<file path="config.mk">
export PLATFORM = asap7
export DESIGN_NAME = instr_decode_stage
export DESIGN_NICKNAME = d
export VERILOG_FILES = /design/src/rtl/isa_pkg.sv /design/src/rtl/instr_decode_comb.sv /design/src/rtl/instr_decode_stage.sv
export SDC_FILE = /design/constraint.sdc
export NUM_CORES = 1
export LEC_CHECK = 0
export ABC_CLOCK_PERIOD_IN_PS = 410
export BUFFER_PORTS_ARGS = -buffer_cell BUFx4_ASAP7_75t_R
export CORE_MARGIN = 1.2
export CORE_UTILIZATION = 30
export CORNER = WC
export CTS_CLUSTER_DIAMETER = 20
export CTS_CLUSTER_SIZE = 8
export DETAILED_ROUTE_END_ITERATION = 12
export RECOVER_POWER = 100
export SETUP_SLACK_MARGIN = 15.0
export SYNTH_ARGS = -nofsm -noshare
export SYNTH_HDL_FRONTEND = slang
export SYNTH_SLANG_ARGS = --single-unit
export TNS_END_PERCENT = 5
</file>
<file path="constraint.sdc">
# times in ps, capacitances in fF
create_clock -name clk -period 410 [get_ports clk]
set_input_delay 20.5 -clock clk [delete_from_list [all_inputs] [get_ports clk]]
set_output_delay 20.5 -clock clk [all_outputs]
set_load 2 [all_outputs]
</file>
<file path="src/rtl/isa_pkg.sv">
// isa_pkg: opcodes, ALU selector codes, field positions and control bundle type
package isa_pkg;
  localparam logic [3:0] OP_NOP  = 4'h0;
  localparam logic [3:0] OP_ADD  = 4'h1;
  localparam logic [3:0] OP_SUB  = 4'h2;
  localparam logic [3:0] OP_AND  = 4'h3;
  localparam logic [3:0] OP_OR   = 4'h4;
  localparam logic [3:0] OP_ANDI = 4'h5;
  localparam logic [3:0] OP_ORI  = 4'h6;
  localparam logic [3:0] OP_LDI  = 4'h7;
  localparam logic [3:0] OP_LD   = 4'h8;
  localparam logic [3:0] OP_ST   = 4'h9;
  localparam logic [3:0] OP_BEQ  = 4'hA;
  localparam logic [3:0] OP_JMP  = 4'hB;
  localparam logic [3:0] OP_HLT  = 4'hF;
  localparam logic [1:0] ALU_SEL_ADDSUB = 2'd0;
  localparam logic [1:0] ALU_SEL_LOGIC  = 2'd1;
  localparam logic [1:0] ALU_SEL_PASS   = 2'd2;
  localparam logic LOGIC_OR  = 1'b0;
  localparam logic LOGIC_AND = 1'b1;
  localparam int OPC_LSB = 12;
  localparam int RD_LSB  = 10;
  localparam int RS_LSB  = 8;
  localparam int IMM_LSB = 0;
  typedef struct packed {
    logic [1:0] alu_sel;
    logic       logic_op;
    logic       alu_sub;
    logic       use_imm;
    logic       reg_we;
    logic       mem_rd;
    logic       mem_wr;
    logic       branch;
    logic       jump;
    logic       illegal;
    logic       hlt;
  } ctrl_t;
endpackage

</file>
<file path="src/rtl/instr_decode_comb.sv">
// instr_decode_comb: combinational opcode to datapath control table
module instr_decode_comb
  import isa_pkg::*;
(
  input  logic [3:0] opcode,
  output ctrl_t      ctrl
);
  // opcode lookup; undefined opcodes yield an all-zero bundle flagged illegal
  always_comb begin
    ctrl = '0;
    case (opcode)
      OP_NOP: ;
      OP_ADD: ctrl.reg_we = 1'b1;
      OP_SUB: begin
        ctrl.alu_sub = 1'b1;
        ctrl.reg_we  = 1'b1;
      end
      OP_AND, OP_ANDI: begin
        ctrl.alu_sel  = ALU_SEL_LOGIC;
        ctrl.logic_op = LOGIC_AND;
        ctrl.use_imm  = opcode == OP_ANDI;
        ctrl.reg_we   = 1'b1;
      end
      OP_OR, OP_ORI: begin
        ctrl.alu_sel  = ALU_SEL_LOGIC;
        ctrl.logic_op = LOGIC_OR;
        ctrl.use_imm  = opcode == OP_ORI;
        ctrl.reg_we   = 1'b1;
      end
      OP_LDI: begin
        ctrl.alu_sel = ALU_SEL_PASS;
        ctrl.use_imm = 1'b1;
        ctrl.reg_we  = 1'b1;
      end
      OP_LD: begin
        ctrl.use_imm = 1'b1;
        ctrl.mem_rd  = 1'b1;
        ctrl.reg_we  = 1'b1;
      end
      OP_ST: begin
        ctrl.use_imm = 1'b1;
        ctrl.mem_wr  = 1'b1;
      end
      OP_BEQ: begin
        ctrl.alu_sel = ALU_SEL_ADDSUB;
        ctrl.alu_sub = 1'b1;
        ctrl.branch  = 1'b1;
      end
      OP_JMP: begin
        ctrl.jump    = 1'b1;
        ctrl.use_imm = 1'b1;
      end
      OP_HLT: ctrl.hlt = 1'b1;
      default: ctrl.illegal = 1'b1;
    endcase
  end
endmodule

</file>
<file path="src/rtl/instr_decode_stage.sv">
// instr_decode_stage: registered decode stage with valid/ready handshakes, halt FSM and retire counter
module instr_decode_stage
  import isa_pkg::*;
#(
  parameter int IW    = 16,
  parameter int CNT_W = 16
) (
  input  logic             clk,
  input  logic             rst_n,
  input  logic             in_valid,
  input  logic [IW-1:0]    in_instr,
  output logic             in_ready,
  output logic             out_valid,
  input  logic             out_ready,
  output logic [1:0]       rd,
  output logic [1:0]       rs,
  output logic [7:0]       imm,
  output logic [1:0]       alu_sel,
  output logic             logic_op,
  output logic             alu_sub,
  output logic             use_imm,
  output logic             reg_we,
  output logic             mem_rd,
  output logic             mem_wr,
  output logic             branch,
  output logic             jump,
  output logic             illegal,
  output logic             halted,
  output logic             err_sticky,
  input  logic             resume,
  output logic [CNT_W-1:0] dec_count
);
  typedef enum logic {RUN, HALT} state_t;
  state_t state, state_d;
  ctrl_t dec, ctrl_q;
  logic [11:0] fields_q;
  logic xfer, acc;
  instr_decode_comb u_comb (.opcode(in_instr[OPC_LSB+:4]), .ctrl(dec));
  assign in_ready = (state == RUN) & (~out_valid | out_ready);
  assign xfer = in_valid & in_ready;
  assign acc = out_valid & out_ready;
  assign halted = state == HALT;
  assign {rd, rs, imm} = fields_q;
  assign {alu_sel, logic_op, alu_sub, use_imm, reg_we, mem_rd, mem_wr, branch, jump, illegal} =
    {ctrl_q.alu_sel, ctrl_q.logic_op, ctrl_q.alu_sub, ctrl_q.use_imm, ctrl_q.reg_we,
     ctrl_q.mem_rd, ctrl_q.mem_wr, ctrl_q.branch, ctrl_q.jump, ctrl_q.illegal};
  // halt entry on a registered HLT transfer, exit on resume
  always_comb begin
    state_d = state;
    if (state == RUN && xfer && dec.hlt) state_d = HALT;
    if (state == HALT && resume) state_d = RUN;
  end
  // state, output bundle, sticky error and retire counter
  always_ff @(posedge clk) begin
    if (!rst_n) begin
      state      <= RUN;
      out_valid  <= 1'b0;
      ctrl_q     <= '0;
      fields_q   <= '0;
      err_sticky <= 1'b0;
      dec_count  <= '0;
    end else begin
      state <= state_d;
      if (xfer) begin
        out_valid <= 1'b1;
        ctrl_q    <= dec;
        fields_q  <= in_instr[11:0];
      end else if (acc) begin
        out_valid <= 1'b0;
      end
      err_sticky <= err_sticky | (xfer & dec.illegal);
      dec_count  <= dec_count + CNT_W'(acc);
    end
  end
endmodule

</file>
<file path="asap7_excerpts/config.mk">
# Some lines of asap7/config.mk
# A value set with ?= is a default, which the design's own settings replace.
export DONT_USE_CELLS          = *x1p*_ASAP7* *xp*_ASAP7*
export DONT_USE_CELLS          += SDF* ICG*
export PLACE_DENSITY ?= 0.60
export MIN_ROUTING_LAYER       ?= M2
export MIN_CLK_ROUTING_LAYER   ?= M4
export MAX_ROUTING_LAYER       ?= M7
</file>
<file path="asap7_excerpts/tech.lef">
# Some lines of asap7/lef/asap7_tech_1x_201209.lef
LAYER M1
  TYPE ROUTING ;
  DIRECTION VERTICAL ;
  PITCH 0.036 ;
  WIDTH 0.018 ;
END M1
LAYER M2
  TYPE ROUTING ;
  DIRECTION HORIZONTAL ;
  WIDTH 0.018 ;
  PITCH 0.045 0.036 ;
END M2
LAYER M3
  TYPE ROUTING ;
  DIRECTION VERTICAL ;
  PITCH 0.036 ;
  WIDTH 0.018 ;
END M3
LAYER M4
  TYPE ROUTING ;
  DIRECTION HORIZONTAL ;
  PITCH 0.048 ;
  WIDTH 0.024 ;
END M4
LAYER M5
  TYPE ROUTING ;
  DIRECTION VERTICAL ;
  PITCH 0.048 ;
  WIDTH 0.024 ;
END M5
LAYER M6
  TYPE ROUTING ;
  DIRECTION HORIZONTAL ;
  PITCH 0.064 ;
  WIDTH 0.032 ;
END M6
LAYER M7
  TYPE ROUTING ;
  DIRECTION VERTICAL ;
  PITCH 0.064 ;
  WIDTH 0.032 ;
  TYPE ROUTING ;
  DIRECTION VERTICAL ;
END M7
# Some lines of asap7/lef/asap7sc7p5t_28_R_1x_220121a.lef
SITE asap7sc7p5t
  CLASS CORE ;
  SIZE 0.054 BY 0.270 ;
END asap7sc7p5t
</file>
<file path="asap7_excerpts/setRC.tcl">
# Some lines of asap7/setRC.tcl
# kohm/um and fF/um, for estimates until the routed wires are extracted.
set_layer_rc -layer M2 -resistance 4.62311E-02 -capacitance 1.84542E-01
set_layer_rc -layer M3 -resistance 3.63251E-02 -capacitance 1.53955E-01
set_layer_rc -layer M4 -resistance 2.03083E-02 -capacitance 1.89434E-01
set_layer_rc -layer M5 -resistance 1.93005E-02 -capacitance 1.71593E-01
set_layer_rc -layer M6 -resistance 1.18619E-02 -capacitance 1.76146E-01
set_layer_rc -layer M7 -resistance 1.25311E-02 -capacitance 1.47030E-01
set_wire_rc -signal -resistance 3.23151E-02 -capacitance 1.73323E-01
set_wire_rc -clock -resistance 5.13971E-02 -capacitance 1.44549E-01
</file>
<file path="asap7_excerpts/cells.lib">
/* An excerpt, not the whole library; the values are those that the flow read. Cells: for some kinds
   of gate, the type with the most total area after synthesis of run 1. It also covers part of the
   worst setup path after layout of run 1. Delay tables are given for some arcs of that path, cut to
   the rows and columns near its slews and loads. Where several tables fit an arc's edges, the
   slowest sets its delay; tables that set no delay on this path are left out. All files have the
   units and conditions of the first. Other cells, attributes and tables are omitted. */
/* asap7/lib/NLDM/asap7sc7p5t_INVBUF_RVT_SS_nldm_220122.lib.gz */
library (asap7sc7p5t_INVBUF_RVT_SS_nldm_211120) {
  delay_model : table_lookup;
  capacitive_load_unit (1,ff);
  leakage_power_unit : "1pW";
  time_unit : "1ps";
  voltage_unit : "1V";
  input_threshold_pct_fall : 50;
  input_threshold_pct_rise : 50;
  nom_temperature : 100;
  nom_voltage : 0.63;
  output_threshold_pct_fall : 50;
  output_threshold_pct_rise : 50;
  slew_lower_threshold_pct_fall : 10;
  slew_lower_threshold_pct_rise : 10;
  slew_upper_threshold_pct_fall : 90;
  slew_upper_threshold_pct_rise : 90;
  operating_conditions (PVT_0P63V_100C) {
    process : 1;
    temperature : 100;
    voltage : 0.63;
  }
  lu_table_template (delay_template_7x7_x1) {
    variable_1 : input_net_transition;
    variable_2 : total_output_net_capacitance;
  }
  cell (BUFx2_ASAP7_75t_R) {
    area : 0.0729;
    leakage_power () {
      value : 1885.9;
    }
    pin (Y) {
      direction : output;
      function : "A";
      max_capacitance : 92.16;
    }
    pin (A) {
      direction : input;
      capacitance : 0.5065;
    }
  }
  cell (BUFx6f_ASAP7_75t_R) {
    area : 0.1458;
    pin (Y) {
      direction : output;
      function : "A";
      max_capacitance : 184.32;
      timing () {
        related_pin : "A";
        timing_sense : positive_unate;
        timing_type : combinational;
        cell_fall (delay_template_7x7_x1) {
          index_1 ("20, 40, 80");
          index_2 ("2.88, 5.76");
          values ( \
            "28.8082, 32.1925", \
            "35.6888, 39.0962", \
            "45.8207, 49.4843" \
          );
        }
      }
    }
    pin (A) {
      direction : input;
      capacitance : 1.11924;
    }
  }
  cell (INVx1_ASAP7_75t_R) {
    area : 0.04374;
    leakage_power () {
      value : 707.158;
    }
    pin (Y) {
      direction : output;
      function : "!A";
      max_capacitance : 46.08;
    }
    pin (A) {
      direction : input;
      capacitance : 0.578766;
    }
  }
}
/* asap7/lib/NLDM/asap7sc7p5t_OA_RVT_SS_nldm_211120.lib.gz */
library (asap7sc7p5t_OA_RVT_SS_nldm_211120) {
  cell (OA211x2_ASAP7_75t_R) {
    area : 0.11664;
    leakage_power () {
      value : 2244.72;
    }
    pin (Y) {
      direction : output;
      function : "(A1 * B * C) + (A2 * B * C)";
      max_capacitance : 92.16;
    }
    pin (A1) {
      direction : input;
      capacitance : 0.452518;
    }
    pin (A2) {
      direction : input;
      capacitance : 0.481403;
    }
    pin (B) {
      direction : input;
      capacitance : 0.364942;
    }
    pin (C) {
      direction : input;
      capacitance : 0.375156;
    }
  }
}
/* asap7/lib/NLDM/asap7sc7p5t_SEQ_RVT_SS_nldm_220123.lib */
library (asap7sc7p5t_SEQ_RVT_SS_nldm_220123) {
  lu_table_template (delay_template_7x7) {
    variable_1 : input_net_transition;
    variable_2 : total_output_net_capacitance;
  }
  cell (DFFHQNx1_ASAP7_75t_R) {
    area : 0.2916;
    leakage_power () {
      value : 3148.24;
    }
    pin (QN) {
      direction : output;
      function : "IQN";
      max_capacitance : 46.08;
      timing () {
        related_pin : "CLK";
        timing_sense : non_unate;
        timing_type : rising_edge;
        cell_fall (delay_template_7x7) {
          index_1 ("20, 40, 80");
          index_2 ("0.72, 1.44");
          values ( \
            "74.375, 82.6789", \
            "81.2066, 89.5065", \
            "91.8459, 100.137" \
          );
        }
      }
    }
    pin (CLK) {
      direction : input;
      capacitance : 0.446638;
    }
    pin (D) {
      direction : input;
      capacitance : 0.524726;
    }
    ff (IQN,IQNN) {
      clocked_on : "CLK";
      next_state : "!D";
    }
  }
}
/* asap7/lib/NLDM/asap7sc7p5t_SIMPLE_RVT_SS_nldm_211120.lib.gz */
library (asap7sc7p5t_SIMPLE_RVT_SS_nldm_211120) {
  lu_table_template (delay_template_7x7_x1) {
    variable_1 : input_net_transition;
    variable_2 : total_output_net_capacitance;
  }
  cell (AND2x4_ASAP7_75t_R) {
    area : 0.1458;
    pin (Y) {
      direction : output;
      function : "(A * B)";
      max_capacitance : 184.32;
      timing () {
        related_pin : "B";
        timing_sense : positive_unate;
        timing_type : combinational;
        cell_rise (delay_template_7x7_x1) {
          index_1 ("10, 20, 40");
          index_2 ("2.88, 5.76");
          values ( \
            "28.371, 33.9928", \
            "31.7077, 37.3114", \
            "37.8685, 43.4613" \
          );
        }
      }
    }
    pin (A) {
      direction : input;
      capacitance : 0.952813;
    }
    pin (B) {
      direction : input;
      capacitance : 0.914873;
    }
  }
  cell (OR2x2_ASAP7_75t_R) {
    area : 0.08748;
    leakage_power () {
      value : 1874.86;
    }
    pin (Y) {
      direction : output;
      function : "(A) + (B)";
      max_capacitance : 92.16;
      timing () {
        related_pin : "B";
        timing_sense : positive_unate;
        timing_type : combinational;
        cell_fall (delay_template_7x7_x1) {
          index_1 ("20, 40, 80");
          index_2 ("1.44, 2.88, 5.76");
          values ( \
            "38.7949, 44.0292, 52.6406", \
            "45.0362, 50.2291, 58.7949", \
            "54.9314, 60.3567, 69.2034" \
          );
        }
      }
    }
    pin (A) {
      direction : input;
      capacitance : 0.473034;
    }
    pin (B) {
      direction : input;
      capacitance : 0.486821;
    }
  }
  cell (OR4x2_ASAP7_75t_R) {
    area : 0.11664;
    pin (Y) {
      direction : output;
      function : "(A) + (B) + (C) + (D)";
      max_capacitance : 92.16;
      timing () {
        related_pin : "C";
        timing_sense : positive_unate;
        timing_type : combinational;
        cell_fall (delay_template_7x7_x1) {
          index_1 ("5, 10, 20");
          index_2 ("1.44, 2.88");
          values ( \
            "69.5025, 76.8381", \
            "70.5827, 77.8912", \
            "72.4896, 79.7931" \
          );
        }
      }
    }
    pin (A) {
      direction : input;
      capacitance : 0.552405;
    }
    pin (B) {
      direction : input;
      capacitance : 0.507768;
    }
    pin (C) {
      direction : input;
      capacitance : 0.505396;
    }
    pin (D) {
      direction : input;
      capacitance : 0.523285;
    }
  }
  cell (OR5x1_ASAP7_75t_R) {
    area : 0.11664;
    pin (Y) {
      direction : output;
      function : "(A) + (B) + (C) + (D) + (E)";
      max_capacitance : 46.08;
      timing () {
        related_pin : "A";
        timing_sense : positive_unate;
        timing_type : combinational;
        cell_fall (delay_template_7x7_x1) {
          index_1 ("10, 20");
          index_2 ("1.44, 2.88");
          values ( \
            "66.3251, 77.5242", \
            "67.8923, 79.1047" \
          );
        }
      }
    }
    pin (A) {
      direction : input;
      capacitance : 0.483058;
    }
    pin (B) {
      direction : input;
      capacitance : 0.434739;
    }
    pin (C) {
      direction : input;
      capacitance : 0.433194;
    }
    pin (D) {
      direction : input;
      capacitance : 0.434474;
    }
    pin (E) {
      direction : input;
      capacitance : 0.47167;
    }
  }
  cell (XNOR2x1_ASAP7_75t_R) {
    area : 0.17496;
    pin (Y) {
      direction : output;
      function : "(A * B) + (!A * !B)";
      max_capacitance : 46.08;
      timing () {
        related_pin : "B";
        timing_sense : negative_unate;
        timing_type : combinational;
        when : "!A";
        cell_rise (delay_template_7x7_x1) {
          index_1 ("10, 20, 40");
          index_2 ("0.72, 1.44, 2.88");
          values ( \
            "16.0648, 20.7886, 30.0846", \
            "18.6137, 23.3377, 32.6307", \
            "22.6811, 28.1263, 37.6479" \
          );
        }
      }
    }
    pin (A) {
      direction : input;
      capacitance : 1.3931;
    }
    pin (B) {
      direction : input;
      capacitance : 1.40192;
    }
  }
}
</file>
---- Cells and area after synthesis of run 1, for the excerpt's cell types ----
cells by type
  library cell                   count  area of all instances (µm²)
  DFFHQNx1                       42     12.247
  INVx1                          46     2.012
  BUFx2                          25     1.822
  OA211x2                        14     1.633
  OR2x2                          16     1.400
  XNOR2x1                        5      0.875
  OR4x2                          3      0.350
  OR5x1                          3      0.350
  AND2x4                         2      0.292
  BUFx6f                         1      0.146
  types not in the excerpt (14)  79     7.844
  all cells                      236    28.970

---- Worst setup path after layout of run 1, arc by arc ----
With extracted wires. A load is pins plus wire; the timer also models wire resistance, so a delay can differ from the table's value at that load.
launch
  path type ............................... reg2reg
  clock arrival at the launching flip-flop .. 78.0 ps
arc by arc
  library cell  pins     transitions  input wire delay (ps)  input slew (ps)  fanout  output load (fF)  arc delay (ps)  arrival at the output (ps)
  DFFHQNx1      CLK->QN  rise->fall   0.0                    54.4             2       1.13              89.8            167.8
  OR2x2         B->Y     fall->fall   0.1                    35.7             3       1.66              44.4            212.3
  OR5x1         A->Y     fall->fall   0.1                    18.8             3       2.36              74.7            287.1
  BUFx6f        A->Y     fall->fall   0.3                    44.5             8       5.17              39.2            326.6
  OR4x2         C->Y     fall->fall   0.7                    17.7             2       2.05              75.1            402.4
  XNOR2x1       B->Y     fall->rise   0.1                    32.0             1       0.99              22.9            425.5
  AND2x4        B->Y     rise->rise   0.1                    29.4             1       0.56              30.1            455.6
end of the path
  data arrival time ....................... 455.7 ps
  data required time ...................... 470.3 ps
  path slack .............................. 14.7 ps

==> flow_summary.html, run 1 <==
<table>
<tr><th>Metric</th><th>Value</th></tr>
<tr><th colspan="2">Outcome</th></tr>
<tr><td>Run status</td><td>complete, no violations</td></tr>
<tr><th colspan="2">Die</th></tr>
<tr><td>Die extent in y</td><td>12.2 um</td></tr>
<tr><td>Core Box Area</td><td>92.4 um^2</td></tr>
<tr><td>Row count</td><td>35</td></tr>
<tr><td>Die area</td><td>149 um^2</td></tr>
<tr><td>Number of I/O pins</td><td>64</td></tr>
<tr><td>Initial core utilization</td><td>0.314</td></tr>
<tr><td>Die outline width</td><td>12.2 um</td></tr>
<tr><th colspan="2">STA</th></tr>
<tr><td>Maximum clock frequency</td><td>2530 MHz</td></tr>
<tr><td>Final worst-path cycle share</td><td>0.964</td></tr>
<tr><td>Final worst clock skew</td><td>6.59 ps</td></tr>
<tr><td>Max-slew violation total from the final report</td><td>0</td></tr>
<tr><td>Unrepaired setup endpoints after global routing</td><td>true</td></tr>
<tr><td>TNS Setup</td><td>0 ps</td></tr>
<tr><td>Final Hold Fails</td><td>0</td></tr>
<tr><td>Worst Max-Slew Pin Slew</td><td>120 ps</td></tr>
<tr><td>Fin crit period</td><td>395 ps</td></tr>
<tr><td>Final setup vio count</td><td>0</td></tr>
<tr><td>Rel. slew slack</td><td>0.627</td></tr>
<tr><th colspan="2">Worst setup path</th></tr>
<tr><td>Classification of the worst setup path</td><td>reg2reg</td></tr>
<tr><td>Setup crit start kind</td><td>flip-flop</td></tr>
<tr><td>Register-to-register setup slack</td><td>15 ps</td></tr>
<tr><td>Launch point of the critical path</td><td>dec_count[0]</td></tr>
<tr><td>Timing endpoint of the critical path</td><td>dec_count[10]</td></tr>
<tr><td>Capture point of the worst reg-to-reg path</td><td>dec_count[10]</td></tr>
<tr><td>Data arrival at the endpoint of the critical path</td><td>456 ps</td></tr>
<tr><td>Largest fanout on the critical path</td><td>8</td></tr>
<tr><td>Depth of the worst register-to-register path</td><td>6</td></tr>
<tr><td>Critical Path RT</td><td>470 ps</td></tr>
<tr><td>Launch instance of the worst register-to-register path</td><td>dec_count[0]</td></tr>
<tr><td>Endpoint type of the worst setup path</td><td>flip-flop</td></tr>
<tr><th colspan="2">Routing</th></tr>
<tr><td>M2 WL</td><td>226 um</td></tr>
<tr><td>First-pass iteration count of the detailed router</td><td>2</td></tr>
<tr><td>Total M4 wirelength after detailed routing</td><td>63 um</td></tr>
<tr><td>Total Routed Length</td><td>554 um</td></tr>
<tr><td>Detailed Route Iter0 Violations</td><td>35</td></tr>
<tr><td>Sum of M3 wire segment lengths after detailed routing</td><td>242 um</td></tr>
<tr><td>Drt wl/cell</td><td>1.52 um</td></tr>
<tr><td>Routed Antenna Nets</td><td>0</td></tr>
<tr><td>Post-route DRC</td><td>0</td></tr>
<tr><td>Via count</td><td>2,011</td></tr>
<tr><td>Detail-routed via count per cell</td><td>5.52</td></tr>
<tr><th colspan="2">Placement</th></tr>
<tr><td>Count of buffers inserted at the top-level ports</td><td>63</td></tr>
<tr><td>Half-perimeter wire length after placement</td><td>420 um</td></tr>
<tr><td>Routability-driven placement congestion ratio</td><td>0.487</td></tr>
<tr><th colspan="2">Cells and area</th></tr>
<tr><td>Syn-to-layout area delta</td><td>28.2%</td></tr>
<tr><td>Final core area utilization</td><td>0.402</td></tr>
<tr><td># diodes</td><td>0</td></tr>
<tr><td>Commonest cells after routing, fill and taps aside</td><td>BUFx4_ASAP7_75t_R (63), INVx1_ASAP7_75t_R (46), DFFHQNx1_ASAP7_75t_R (42)</td></tr>
<tr><td>Final Net Count</td><td>315</td></tr>
<tr><td>Most common library cell in the layout ignoring fill and taps</td><td>BUFx4_ASAP7_75t_R</td></tr>
<tr><td>Ratio of cells with drive above 1 in the final layout</td><td>0.517</td></tr>
<tr><th colspan="2">Logic synthesis</th></tr>
<tr><td>Top-area cell type share of the netlist area</td><td>0.423</td></tr>
<tr><td>FF+latch count, synth</td><td>42</td></tr>
<tr><td>Dominant register cell in the synthesized netlist</td><td>DFFHQNx1_ASAP7_75t_R</td></tr>
<tr><td>Number of distinct library cells after synthesis</td><td>24</td></tr>
<tr><td>Ys Warns</td><td>1</td></tr>
<tr><td>Sequential cell area fraction in the yosys report</td><td>0.423</td></tr>
<tr><td>Cell type with the largest total area after synthesis</td><td>DFFHQNx1_ASAP7_75t_R</td></tr>
<tr><td>Top cells by area, synth</td><td>DFFHQNx1_ASAP7_75t_R (42%), INVx1_ASAP7_75t_R (6.9%), BUFx2_ASAP7_75t_R (6.3%), OA211x2_ASAP7_75t_R (5.6%), OR2x2_ASAP7_75t_R (4.8%)</td></tr>
<tr><td>Netlist area before placement</td><td>29.0 um^2</td></tr>
<tr><td>Synthesized net count</td><td>257</td></tr>
<tr><td>Post-synthesis average cell area</td><td>0.123 um^2</td></tr>
<tr><td>Synthesized netlist cell count</td><td>236</td></tr>
<tr><td>Proportion of synthesized flip-flops having asynchronous set or reset</td><td>0</td></tr>
<tr><th colspan="2">CTS</th></tr>
<tr><td>Clock slew seen by the registers of the worst setup and hold paths</td><td>58 ps</td></tr>
<tr><td>CTS tree</td><td>built</td></tr>
<tr><td>Number of H-tree levels</td><td>2</td></tr>
<tr><td>Root cell of the clock tree</td><td>BUFx2_ASAP7_75t_R</td></tr>
<tr><td>Clock Tree Buf Depth</td><td>2</td></tr>
<tr><td># resized after CTS</td><td>0</td></tr>
<tr><td>Clk sink count</td><td>42</td></tr>
<tr><td>Num CTS Buffers</td><td>5</td></tr>
<tr><td>Clock latency of the later-clocked register in the worst-skew pair</td><td>79 ps</td></tr>
<tr><th colspan="2">Global route</th></tr>
<tr><td>Total grt overflow</td><td>0</td></tr>
<tr><td>Maximum number of pins on one net before global-route repair</td><td>43</td></tr>
<tr><td>Number of global-route vias before repair</td><td>2,036</td></tr>
<tr><td>GRT Util Overall</td><td>0.0469</td></tr>
<tr><td>Wire length of the first global-routing pass</td><td>921 um</td></tr>
<tr><th colspan="2">Power and ir drop</th></tr>
<tr><td>Leakage power figure</td><td>561 nW</td></tr>
<tr><td>Worst-case vdd ir drop</td><td>1.27 mV</td></tr>
<tr><td>Pwr dens</td><td>4770 mW/mm^2</td></tr>
<tr><th colspan="2">Hold path</th></tr>
<tr><td>Type of the worst min-delay path</td><td>in2reg</td></tr>
<tr><th colspan="2">Flow run</th></tr>
<tr><td>Number of max-capacitance violations reported</td><td>0</td></tr>
</table>
-- final cells by class --
| cell class | instances | area, um^2 |
|---|---|---|
| tap | 70 | 2.04 |
| clock buffer | 7 | 0.510 |
| multi-input combinational | 122 | 12.7 |
| sequential | 42 | 12.2 |
| fill | 479 | 55.2 |
| inverter | 46 | 2.01 |
| timing repair buffer | 77 | 7.60 |
-- worst max-delay path, cell delays in order (launching register included) --
cell	delay, ps
DFFHQNx1_ASAP7_75t_R	90
OR2x2_ASAP7_75t_R	44
OR5x1_ASAP7_75t_R	75
BUFx6f_ASAP7_75t_R	39
OR4x2_ASAP7_75t_R	75
XNOR2x1_ASAP7_75t_R	23
AND2x4_ASAP7_75t_R	30
-- layer usage --
metal	track usage	share of wire
M2	0.100	0.41
M3	0.0865	0.44
M4	0.0290	0.11
M5	0.0145	0.040
M6	0	0
M7	0	0
-- cell families (layout without fill, tap and decap cells) --
kind of cell,Yosys count,count (layout),share of synthesized area
and+or+nand+nor,76,76,0.245
buffers and inverters,72,130,0.137
DFF,42,42,0.423
AOI/OAI and AO/OA,34,34,0.126
xor gates and xnor gates,12,12,0.0689
-- state kept, by name, indices dropped and copies added (netlist names) --
register	cells
dec_count	16
mem_wr	1
reg_we	1
mem_rd	1
err_sticky	1
out_valid	1
alu_sub	1
alu_sel	2
jump	1
branch	1
use_imm	1
logic_op	1
illegal	1
fields_q	12
halted	1
-- cell usage after synthesis (6+ instances only) --
cell and instances:
INVx1_ASAP7_75t_R 46, DFFHQNx1_ASAP7_75t_R 42, BUFx2_ASAP7_75t_R 25, OR2x2_ASAP7_75t_R 16
AND2x2_ASAP7_75t_R 15, OA211x2_ASAP7_75t_R 14, AND3x1_ASAP7_75t_R 12, OA21x2_ASAP7_75t_R 9
OR3x1_ASAP7_75t_R 9, NAND2x1_ASAP7_75t_R 7, AO21x1_ASAP7_75t_R 6, XNOR2x2_ASAP7_75t_R 6
-- stage by stage --
| step | hold WS, ps | cell area, um^2 | cells | total power, mW | setup slack, ps |
|---|---|---|---|---|---|
| after global placement | 79.6 | 36.3 | 353 | 0.139 | 10.6 |
| after detailed placement | 79.8 | 36.3 | 353 | 0.138 | 9.27 |
| final | 5.93 | 37.1 | 364 | 0.177 | 14.7 |
| after CTS | 2.60 | 37.1 | 363 | 0.179 | 14.5 |
| after floorplan | 46.0 | 29.0 | 236 | 0.127 | 5.91 |
| after global routing | 0.477 | 37.1 | 364 | 0.183 | 5.51 |
-- worst min path at each step --
| stage | depth (start not counted) | start | to |
|---|---|---|---|
| 4_1_cts | 3 | in_instr[12] | logic_op |
| 3_3_place_gp | 3 | resume | halted |
| 5_1_grt | 3 | in_instr[12] | logic_op |
| 3_5_place_dp | 3 | resume | halted |
| 2_1_floorplan | 2 | resume | halted |
| 6_report | 3 | in_instr[12] | logic_op |
-- power by group --
| part | switching (mW) | leakage [nW] | internal (mW) |
|---|---|---|---|
| Sequential | 0.00111 | 111 | 0.0995 |
| Clock | 0.0293 | 6.60 | 0.0135 |
| Combinational | 0.0141 | 443 | 0.0189 |
-- what timing repair did --
action,CTS,global route
setup buffers,1,1
endpoints found under the hold margin,2,0
hold buffers,2,0
endpoints found under the setup margin,10,10
pin swaps,1,0
Power figures use the tool's default switching activity.
==> run 2, diff against run 1 <==
- SYNTH_HIERARCHICAL: unset -> 1
- SYNTH_MINIMUM_KEEP_SIZE: unset -> 0
==> run 2 against run 1 <==
Effect of this change: design area is 10% higher; fmax is 0.57% higher; count of clock-buffer cells in the layout is 1 higher; first-iteration DRC count is 29% higher; total power is 22% higher; critical path type unchanged; setup slack better by 2.2 ps; critical path depth is 1 lower; clock skew is 2.8 ps higher; combinational power is 24% higher; highest routed layer unchanged; synthesized cell count is 18% higher; largest power group unchanged.
==> flow_summary.html, run 2 <==
<table>
<tr><th>Metric</th><th>Value</th></tr>
<tr><th colspan="2">Outcome</th></tr>
<tr><td>Run status</td><td>complete, no violations</td></tr>
<tr><th colspan="2">Cells and area</th></tr>
<tr><td>Final core area utilization</td><td>0.383 (-0.0191)</td></tr>
<tr><td>Final Net Count</td><td>349 (+11%)</td></tr>
<tr><td># diodes</td><td>0 (unchanged)</td></tr>
<tr><td>Ratio of cells with drive above 1 in the final layout</td><td>0.477 (-0.0398)</td></tr>
<tr><td>Register containing the most flip-flops in the final layout</td><td>dec_count</td></tr>
<tr><td>Max FFs per register</td><td>16 (unchanged)</td></tr>
<tr><td>Final std cell area, no fill</td><td>41.0 um^2 (+10%)</td></tr>
<tr><td>Syn-to-layout area delta</td><td>24.5%</td></tr>
<tr><td>Commonest cells after routing, fill and taps aside</td><td>BUFx4_ASAP7_75t_R (63), INVx1_ASAP7_75t_R (48), DFFHQNx1_ASAP7_75t_R (42)</td></tr>
<tr><td>Most common library cell in the layout ignoring fill and taps</td><td>BUFx4_ASAP7_75t_R</td></tr>
<tr><th colspan="2">Worst setup path</th></tr>
<tr><td>Setup crit start kind</td><td>flip-flop</td></tr>
<tr><td>Largest fanout on the critical path</td><td>12 (+4)</td></tr>
<tr><td>Launch point of the critical path</td><td>out_valid</td></tr>
<tr><td>Classification of the worst setup path</td><td>reg2reg</td></tr>
<tr><td>Capture point of the worst reg-to-reg path</td><td>dec_count[11]</td></tr>
<tr><td>Register-to-register setup slack</td><td>17 ps (+2 ps)</td></tr>
<tr><td>Endpoint type of the worst setup path</td><td>flip-flop</td></tr>
<tr><td>Critical Path RT</td><td>495 ps (+25 ps)</td></tr>
<tr><td>Depth of the worst register-to-register path</td><td>5 (-1)</td></tr>
<tr><td>Launch instance of the worst register-to-register path</td><td>out_valid</td></tr>
<tr><td>Data arrival at the endpoint of the critical path</td><td>479 ps (+23 ps)</td></tr>
<tr><td>Timing endpoint of the critical path</td><td>dec_count[11]</td></tr>
<tr><th colspan="2">Global route</th></tr>
<tr><td>M2 capacity usage during global routing</td><td>0.109 (+0.00828)</td></tr>
<tr><td>Wire length of the first global-routing pass</td><td>1.10 mm (+20%)</td></tr>
<tr><td>M4 demand-to-capacity share in global routing</td><td>0.0260 (-0.00301)</td></tr>
<tr><td>Total grt overflow</td><td>0 (unchanged)</td></tr>
<tr><td>GRT Util Overall</td><td>0.0504 (+0.00347)</td></tr>
<tr><td>M3 track demand over resource</td><td>0.0967 (+0.0102)</td></tr>
<tr><td>Maximum number of pins on one net before global-route repair</td><td>48 (+12%)</td></tr>
<tr><td>Number of global-route vias before repair</td><td>2,379 (+17%)</td></tr>
<tr><td>Global routing's busiest layer</td><td>M2</td></tr>
<tr><th colspan="2">Logic synthesis</th></tr>
<tr><td>Ys Warns</td><td>33 (+32)</td></tr>
<tr><td>Netlist area before placement</td><td>32.9 um^2 (+14%)</td></tr>
<tr><td>FF+latch count, synth</td><td>42 (unchanged)</td></tr>
<tr><td>Synthesized netlist cell count</td><td>279 (+18%)</td></tr>
<tr><td>Most used standard cells in the synthesized netlist</td><td>INVx1_ASAP7_75t_R (48), DFFHQNx1_ASAP7_75t_R (42), BUFx2_ASAP7_75t_R (39)</td></tr>
<tr><td>Top-area cell type share of the netlist area</td><td>0.372 (-0.0506)</td></tr>
<tr><td>Top cells by area, synth</td><td>DFFHQNx1_ASAP7_75t_R (37%), OA211x2_ASAP7_75t_R (8.9%), BUFx2_ASAP7_75t_R (8.6%), AO21x1_ASAP7_75t_R (8.2%), INVx1_ASAP7_75t_R (6.4%)</td></tr>
<tr><td>Proportion of synthesized flip-flops having asynchronous set or reset</td><td>0 (unchanged)</td></tr>
<tr><td>Post-synthesis average cell area</td><td>0.118 um^2 (-3.9%)</td></tr>
<tr><td>Number of distinct library cells after synthesis</td><td>33 (+38%)</td></tr>
<tr><td>Synthesized net count</td><td>300 (+17%)</td></tr>
<tr><td>Most instantiated library cell after synthesis</td><td>INVx1_ASAP7_75t_R</td></tr>
<tr><td>Cell type with the largest total area after synthesis</td><td>DFFHQNx1_ASAP7_75t_R</td></tr>
<tr><td>Sequential cell area fraction in the yosys report</td><td>0.372 (-0.0506)</td></tr>
<tr><td>Dominant register cell in the synthesized netlist</td><td>DFFHQNx1_ASAP7_75t_R</td></tr>
<tr><th colspan="2">CTS</th></tr>
<tr><td>Clock slew seen by the registers of the worst setup and hold paths</td><td>61 ps (+3 ps)</td></tr>
<tr><td>Clock Tree Buf Depth</td><td>2 (unchanged)</td></tr>
<tr><td>Clock latency of the later-clocked register in the worst-skew pair</td><td>82 ps (+4 ps)</td></tr>
<tr><td>CTS tree</td><td>built</td></tr>
<tr><td>Num CTS Buffers</td><td>5 (unchanged)</td></tr>
<tr><td>Root cell of the clock tree</td><td>BUFx2_ASAP7_75t_R</td></tr>
<tr><td>Number of H-tree levels</td><td>2 (unchanged)</td></tr>
<tr><td>Clk sink count</td><td>42 (unchanged)</td></tr>
<tr><th colspan="2">STA</th></tr>
<tr><td>Fin crit period</td><td>393 ps (-2.23 ps)</td></tr>
<tr><td>Final worst-path cycle share</td><td>0.959 (-0.00545)</td></tr>
<tr><td>Unrepaired setup endpoints after global routing</td><td>true</td></tr>
<tr><td>Final setup vio count</td><td>0 (unchanged)</td></tr>
<tr><td>Rel. slew slack</td><td>0.578 (-0.0481)</td></tr>
<tr><td>Final Hold Fails</td><td>0 (unchanged)</td></tr>
<tr><td>Final worst clock skew</td><td>9.39 ps (+2.80 ps)</td></tr>
<tr><td>Worst Max-Slew Pin Slew</td><td>135 ps (+15.4 ps)</td></tr>
<tr><td>Max-slew violation total from the final report</td><td>0 (unchanged)</td></tr>
<tr><td>Maximum clock frequency</td><td>2540 MHz (+0.57%)</td></tr>
<tr><td>TNS Setup</td><td>0 ps (unchanged)</td></tr>
<tr><th colspan="2">Die</th></tr>
<tr><td>Core Box Area</td><td>107 um^2 (+16%)</td></tr>
<tr><td>Number of I/O pins</td><td>64 (unchanged)</td></tr>
<tr><td>Die area</td><td>166 um^2 (+11%)</td></tr>
<tr><td>Die outline width</td><td>12.9 um (+5.3%)</td></tr>
<tr><td>Initial core utilization</td><td>0.308 (-0.00591)</td></tr>
<tr><td>Die extent in y</td><td>12.9 um (+5.3%)</td></tr>
<tr><td>Row count</td><td>38 (+8.6%)</td></tr>
<tr><th colspan="2">Placement</th></tr>
<tr><td>Count of buffers inserted at the top-level ports</td><td>63 (unchanged)</td></tr>
<tr><td>Half-perimeter wire length after placement</td><td>483 um (+15%)</td></tr>
<tr><td>Routability-driven placement congestion ratio</td><td>0.536 (+10%)</td></tr>
<tr><td>Standard cell area after detailed placement</td><td>38.7 um^2 (+6.3%)</td></tr>
<tr><th colspan="2">Routing</th></tr>
<tr><td>Post-route DRC</td><td>0 (unchanged)</td></tr>
<tr><td>Routed Antenna Nets</td><td>0 (unchanged)</td></tr>
<tr><td>Detailed Route Iter0 Violations</td><td>45 (+29%)</td></tr>
<tr><td>Total M4 wirelength after detailed routing</td><td>63 um (unchanged)</td></tr>
<tr><td>Via count</td><td>2,431 (+21%)</td></tr>
<tr><td>Detail-routed via count per cell</td><td>6.00 (+8.6%)</td></tr>
<tr><td>Sum of M3 wire segment lengths after detailed routing</td><td>314 um (+30%)</td></tr>
<tr><td>Drt wl/cell</td><td>1.69 um (+11%)</td></tr>
<tr><td>Total Routed Length</td><td>685 um (+24%)</td></tr>
<tr><td>M2 WL</td><td>280 um (+24%)</td></tr>
<tr><td>First-pass iteration count of the detailed router</td><td>3 (+1)</td></tr>
<tr><th colspan="2">Power and ir drop</th></tr>
<tr><td>Worst-case vdd ir drop</td><td>1.93 mV (+52%)</td></tr>
<tr><td>Total power draw</td><td>0.216 mW (+22%)</td></tr>
<tr><td>Pwr dens</td><td>5270 mW/mm^2 (+11%)</td></tr>
<tr><td>Leakage power figure</td><td>570 nW (+1.6%)</td></tr>
<tr><th colspan="2">Flow run</th></tr>
<tr><td>Number of max-capacitance violations reported</td><td>0 (unchanged)</td></tr>
<tr><th colspan="2">Hold path</th></tr>
<tr><td>Type of the worst min-delay path</td><td>in2reg</td></tr>
</table>
==> run 2: cell types whose count changed after synthesis, moves of 6 or more <==
cell,delta
OR2x2_ASAP7_75t_R,-13
BUFx2_ASAP7_75t_R,+14
AO21x1_ASAP7_75t_R,+25
NAND2x1_ASAP7_75t_R,-6
OA211x2_ASAP7_75t_R,+11
OA21x2_ASAP7_75t_R,-6
==> run 2: report_power, final <==
part	internal (mW)	switching [mW]	total (mW)	leakage [nW]
clock	0.0404	0.0323	0.0728	20.7
sequential	0.100	0.00134	0.102	113
combinational	0.0233	0.0177	0.0415	436
total	0.164	0.0514	0.216	570
==> run 2: through the flow <==
stage | instances | setup slack [ps] | hold slack [ps]
6_report | 405 | 16.9 | 6.32
5_1_grt | 405 | 7.64 | 0.491
4_1_cts | 403 | 16.0 | 3.38
3_5_place_dp | 380 | 35.5 | 82.3
3_3_place_gp | 380 | 38.2 | 81.5
2_1_floorplan | 279 | 42.2 | 41.1
==> run 2: routing by layer <==
| layer | part of all wire | up-vias |
|---|---|---|
| M1 | - | 1004 |
| M4 | 0.092 | 35 |
| M3 | 0.46 | 122 |
| M5 | 0.038 | 0 |
| M6 | 0 | 0 |
| M7 | 0 | - |
| M2 | 0.41 | 1270 |
==> run 2: worst max-delay path, stage by stage (launching register included) <==
cell and delay [ps]:
DFFHQNx1_ASAP7_75t_R 91, BUFx2_ASAP7_75t_R 44, OR2x2_ASAP7_75t_R 42, OR4x2_ASAP7_75t_R 99, OR5x2_ASAP7_75t_R 91, AND3x1_ASAP7_75t_R 29
==> run 2: cell type report <==
cell class | count | area, um^2
well taps | 76 | 2.22
repair buffers | 85 | 8.03
flip-flops and latches | 42 | 12.2
multi-input cells | 142 | 15.0
fillers | 542 | 66.0
inverters | 52 | 2.36
clock buffers | 8 | 1.12
==> run 2: repair_timing <==
item                                    in CTS  in global routing
gates resized for setup                      0                  1
endpoints found under the hold margin       15                  0
cloned                                       0                  0
setup buffers                                1                  2
pin swaps                                    0                  0
hold buffers                                14                  0
endpoints found under the setup margin       1                  2
==> run 2: worst min path at each step <==
| stage | startpoint | to | slack (ps) | cells after the start |
|---|---|---|---|---|
| CTS | out_ready | out_valid | 3 | 4 |
| global placement | out_ready | out_valid | 81 | 3 |
| finish | out_ready | out_valid | 6 | 4 |
| floorplan | out_ready | out_valid | 41 | 2 |
| detailed placement | out_ready | out_valid | 82 | 3 |
| global route | out_ready | out_valid | 0.5 | 4 |
==> run 2: cells by family after synthesis <==
logic type,count (synthesis),share of synthesized area
and+or+nand+nor,68,0.199
AOI/OAI and AO/OA,68,0.226
xor gates and xnor gates,6,0.0306
buffers and inverters,95,0.172
DFF,42,0.372
==> run 3, diff against run 2 <==
- ABC_CLOCK_PERIOD_IN_PS: 410 -> unset
- CORE_UTILIZATION: 30 -> 25
==> run 3 against run 2 <==
Effect of this change: critical path depth fell by 1; sequential cell count stayed put; die area is 16% higher; hold slack got worse by 3.0 ps.
==> flow_summary.html, run 3 (synthesis gave the netlist of run 2 again) <==
<table>
<tr><th>Metric</th><th>Value</th></tr>
<tr><th colspan="2">Cells and area</th></tr>
<tr><td>Area occupied by multi-input gates</td><td>15.0 um^2 (about the same)</td></tr>
<tr><td>Most common library cell in the layout ignoring fill and taps</td><td>BUFx4_ASAP7_75t_R</td></tr>
<tr><td>Syn-to-layout area delta</td><td>23.6%</td></tr>
<tr><td>Fin cells</td><td>409 (+0.99%)</td></tr>
<tr><td>Final Net Count</td><td>347 (-0.57%)</td></tr>
<tr><td>Commonest cells after routing, fill and taps aside</td><td>BUFx4_ASAP7_75t_R (68), INVx1_ASAP7_75t_R (48), DFFHQNx1_ASAP7_75t_R (42)</td></tr>
<tr><td># diodes</td><td>0 (unchanged)</td></tr>
<tr><td>Final std cell area, no fill</td><td>40.7 um^2 (-0.75%)</td></tr>
<tr><td>Register containing the most flip-flops in the final layout</td><td>dec_count</td></tr>
<tr><td>Sequential cell area</td><td>12.2 um^2 (unchanged)</td></tr>
<tr><td>Fill cells</td><td>588 (+8.5%)</td></tr>
<tr><td>Ratio of cells with drive above 1 in the final layout</td><td>0.471 (-0.00626)</td></tr>
<tr><td>Max FFs per register</td><td>16 (unchanged)</td></tr>
<tr><th colspan="2">Worst setup path</th></tr>
<tr><td>Slowest-stage cell, CP</td><td>DFFHQNx1_ASAP7_75t_R</td></tr>
<tr><td>Endpoint type of the worst setup path</td><td>flip-flop</td></tr>
<tr><td>Slowest Stage Delay on Critical Path</td><td>106 ps (+7 ps)</td></tr>
<tr><td>Top delay family on crit path</td><td>simple AND/OR/NAND/NOR gates</td></tr>
<tr><td>Critical Path RT</td><td>491 ps (-4 ps)</td></tr>
<tr><td>Classification of the worst setup path</td><td>reg2reg</td></tr>
<tr><td>Setup crit start kind</td><td>flip-flop</td></tr>
<tr><td>Register-to-register setup slack</td><td>25 ps (+8 ps)</td></tr>
<tr><td>Largest fanout on the critical path</td><td>12 (unchanged)</td></tr>
<tr><td>Sum of buffers and inverters on the critical path</td><td>0 (-1)</td></tr>
<tr><td>CP cell instances</td><td>OR2x2 -&gt; OR4x1 -&gt; OR5x2 -&gt; AND3x1</td></tr>
<tr><td>Data arrival at the endpoint of the critical path</td><td>466 ps (-12 ps)</td></tr>
<tr><th colspan="2">Die</th></tr>
<tr><td>Number of I/O pins</td><td>64 (unchanged)</td></tr>
<tr><td>Die extent in y</td><td>13.9 um (+7.8%)</td></tr>
<tr><td>Die outline width</td><td>13.9 um (+7.8%)</td></tr>
<tr><td>Core Box Area</td><td>126 um^2 (+18%)</td></tr>
<tr><td>Initial core utilization</td><td>0.261 (-0.0469)</td></tr>
<tr><td>Die area</td><td>192 um^2 (+16%)</td></tr>
<tr><td>Row count</td><td>41 (+7.9%)</td></tr>
<tr><th colspan="2">STA</th></tr>
<tr><td>Final setup vio count</td><td>0 (unchanged)</td></tr>
<tr><td>Worst Max-Slew Pin Slew</td><td>151 ps (+16.5 ps)</td></tr>
<tr><td>Rel. slew slack</td><td>0.527 (-0.0515)</td></tr>
<tr><td>Fin crit period</td><td>385 ps (-7.88 ps)</td></tr>
<tr><td>Final worst clock skew</td><td>4.83 ps (-4.55 ps)</td></tr>
<tr><td>Final worst-path setup slack</td><td>24.8 ps (+7.88 ps)</td></tr>
<tr><td>TNS Setup</td><td>0 ps (unchanged)</td></tr>
<tr><td>Max-slew violation total from the final report</td><td>0 (unchanged)</td></tr>
<tr><td>Final Hold Fails</td><td>0 (unchanged)</td></tr>
<tr><td>Final worst-path cycle share</td><td>0.940 (-0.0192)</td></tr>
<tr><td>Unrepaired setup endpoints after global routing</td><td>false</td></tr>
<tr><td>Maximum clock frequency</td><td>2600 MHz (+2.0%)</td></tr>
<tr><td>Hold slack</td><td>3.31 ps (-3.01 ps)</td></tr>
<tr><th colspan="2">Power and ir drop</th></tr>
<tr><td>Clock network fraction of total power</td><td>0.272 (-0.065)</td></tr>
<tr><td>Pwr dens</td><td>4840 mW/mm^2 (-8.2%)</td></tr>
<tr><td>Worst-case vdd ir drop</td><td>1.14 mV (-41%)</td></tr>
<tr><td>Switching part of the total power</td><td>0.258 (+0.0200)</td></tr>
<tr><td>Reg power frac</td><td>0.519 (+0.048)</td></tr>
<tr><td>Comb power frac</td><td>0.209 (+0.017)</td></tr>
<tr><td>Psw</td><td>0.0507 mW (-1.3%)</td></tr>
<tr><td>Cell Int Power</td><td>0.145 mW (-11%)</td></tr>
<tr><td>Leakage power figure</td><td>560 nW (-1.8%)</td></tr>
<tr><th colspan="2">Routing</th></tr>
<tr><td>Total Routed Length</td><td>702 um (+2.5%)</td></tr>
<tr><td>Post-route DRC</td><td>0 (unchanged)</td></tr>
<tr><td>Detailed Route Iter0 Violations</td><td>71 (+58%)</td></tr>
<tr><td>First-pass iteration count of the detailed router</td><td>4 (+1)</td></tr>
<tr><td>Detail-routed via count per cell</td><td>6.00 (about the same)</td></tr>
<tr><td>Via count</td><td>2,454 (+0.95%)</td></tr>
<tr><td>Routed Antenna Nets</td><td>0 (unchanged)</td></tr>
<tr><td>Drt wl/cell</td><td>1.72 um (+1.5%)</td></tr>
<tr><th colspan="2">CTS</th></tr>
<tr><td>CTS tree</td><td>built</td></tr>
<tr><td>Clock Tree Buf Depth</td><td>2 (unchanged)</td></tr>
<tr><td>Num CTS Buffers</td><td>5 (unchanged)</td></tr>
<tr><td>Clock latency of the later-clocked register in the worst-skew pair</td><td>82 ps (about the same)</td></tr>
<tr><td>Root cell of the clock tree</td><td>BUFx4_ASAP7_75t_R</td></tr>
<tr><td>Number of H-tree levels</td><td>2 (unchanged)</td></tr>
<tr><td>Clock slew seen by the registers of the worst setup and hold paths</td><td>38 ps (-23 ps)</td></tr>
<tr><td>Clk sink count</td><td>42 (unchanged)</td></tr>
<tr><th colspan="2">Placement</th></tr>
<tr><td>Standard cell area after detailed placement</td><td>39.0 um^2 (+0.94%)</td></tr>
<tr><td>Half-perimeter wire length after placement</td><td>503 um (+4.1%)</td></tr>
<tr><td>DP Cell Count</td><td>388 (+2.1%)</td></tr>
<tr><td>Routability-driven placement congestion ratio</td><td>0.521 (-2.8%)</td></tr>
<tr><td>Count of buffers inserted at the top-level ports</td><td>63 (unchanged)</td></tr>
<tr><td>Post-Place Setup Slack</td><td>41.3 ps (+5.84 ps)</td></tr>
<tr><th colspan="2">Flow run</th></tr>
<tr><td>Number of max-capacitance violations reported</td><td>0 (unchanged)</td></tr>
<tr><th colspan="2">Global route</th></tr>
<tr><td>Total grt overflow</td><td>0 (unchanged)</td></tr>
<tr><td>Maximum number of pins on one net before global-route repair</td><td>48 (unchanged)</td></tr>
<tr><td>Number of global-route vias before repair</td><td>2,392 (+0.55%)</td></tr>
<tr><td>GRT Util Overall</td><td>0.0450 (-0.00540)</td></tr>
<tr><td>Wire length of the first global-routing pass</td><td>1.14 mm (+3.4%)</td></tr>
<tr><th colspan="2">Outcome</th></tr>
<tr><td>Run status</td><td>complete, no violations</td></tr>
<tr><th colspan="2">Hold path</th></tr>
<tr><td>Type of the worst min-delay path</td><td>in2reg</td></tr>
</table>
[run 3: final timing paths]
path | startpoint | endpoint | cells past startpoint
worst min-delay path | resume | halted | 4
worst max-delay path | dec_count[3] | dec_count[11] | 4
worst max register to register | dec_count[3] | dec_count[11] | 4
worst min register to register | err_sticky | err_sticky | 2
[run 3: layout make-up]
cell class | instances | area share
inverters | 52 | 0.0581
well taps | 82 | 0.0588
multi-input cells | 142 | 0.368
repair buffers | 83 | 0.196
flip-flops and latches | 42 | 0.301
clock buffers | 7 | 0.0161
clock inverters | 1 | 0.00179
[run 3: routing by layer]
metal  vias to the layer above  wire length, um  track usage
M3                         119              305       0.0818
M4                          31               72       0.0253
M1                        1001                -            -
M2                        1303              299        0.100
M6                           0                0            0
M5                           0               24       0.0143
M7                           -                0            0
[run 3: repair_timing]
item | 4_1_cts | 5_1_grt
setup buffers | 0 | 0
hold buffers | 13 | 0
endpoints found under the setup margin | 1 | 0
hold endpoints to repair | 13 | 0
gates resized for setup | 3 | 0
[run 3: per-stage QoR]
| stage | power [mW] | util |
|---|---|---|
| 2_1_floorplan | 0.135 | - |
| 3_3_place_gp | 0.146 | 0.309 |
| 3_5_place_dp | 0.146 | 0.309 |
| 4_1_cts | 0.199 | 0.323 |
| 5_1_grt | 0.203 | 0.322 |
| 6_report | 0.197 | 0.322 |
[run 3: power by group through the flow]
stage / Sequential (mW) / Clock (mW) / Combinational (mW)
floorplan: 0.106 / 0 / 0.0296
finish: 0.102 / 0.0536 / 0.0411
global route: 0.102 / 0.0574 / 0.0433
detailed placement: 0.106 / 0 / 0.0399
CTS: 0.102 / 0.0548 / 0.0419
global placement: 0.106 / 0 / 0.0398
[run 3: worst register-to-register path, stage by stage, from the launching register on]
cell                  delay (ps)
DFFHQNx1_ASAP7_75t_R         106
OR2x2_ASAP7_75t_R             48
OR4x1_ASAP7_75t_R            104
OR5x2_ASAP7_75t_R             96
AND3x1_ASAP7_75t_R            30
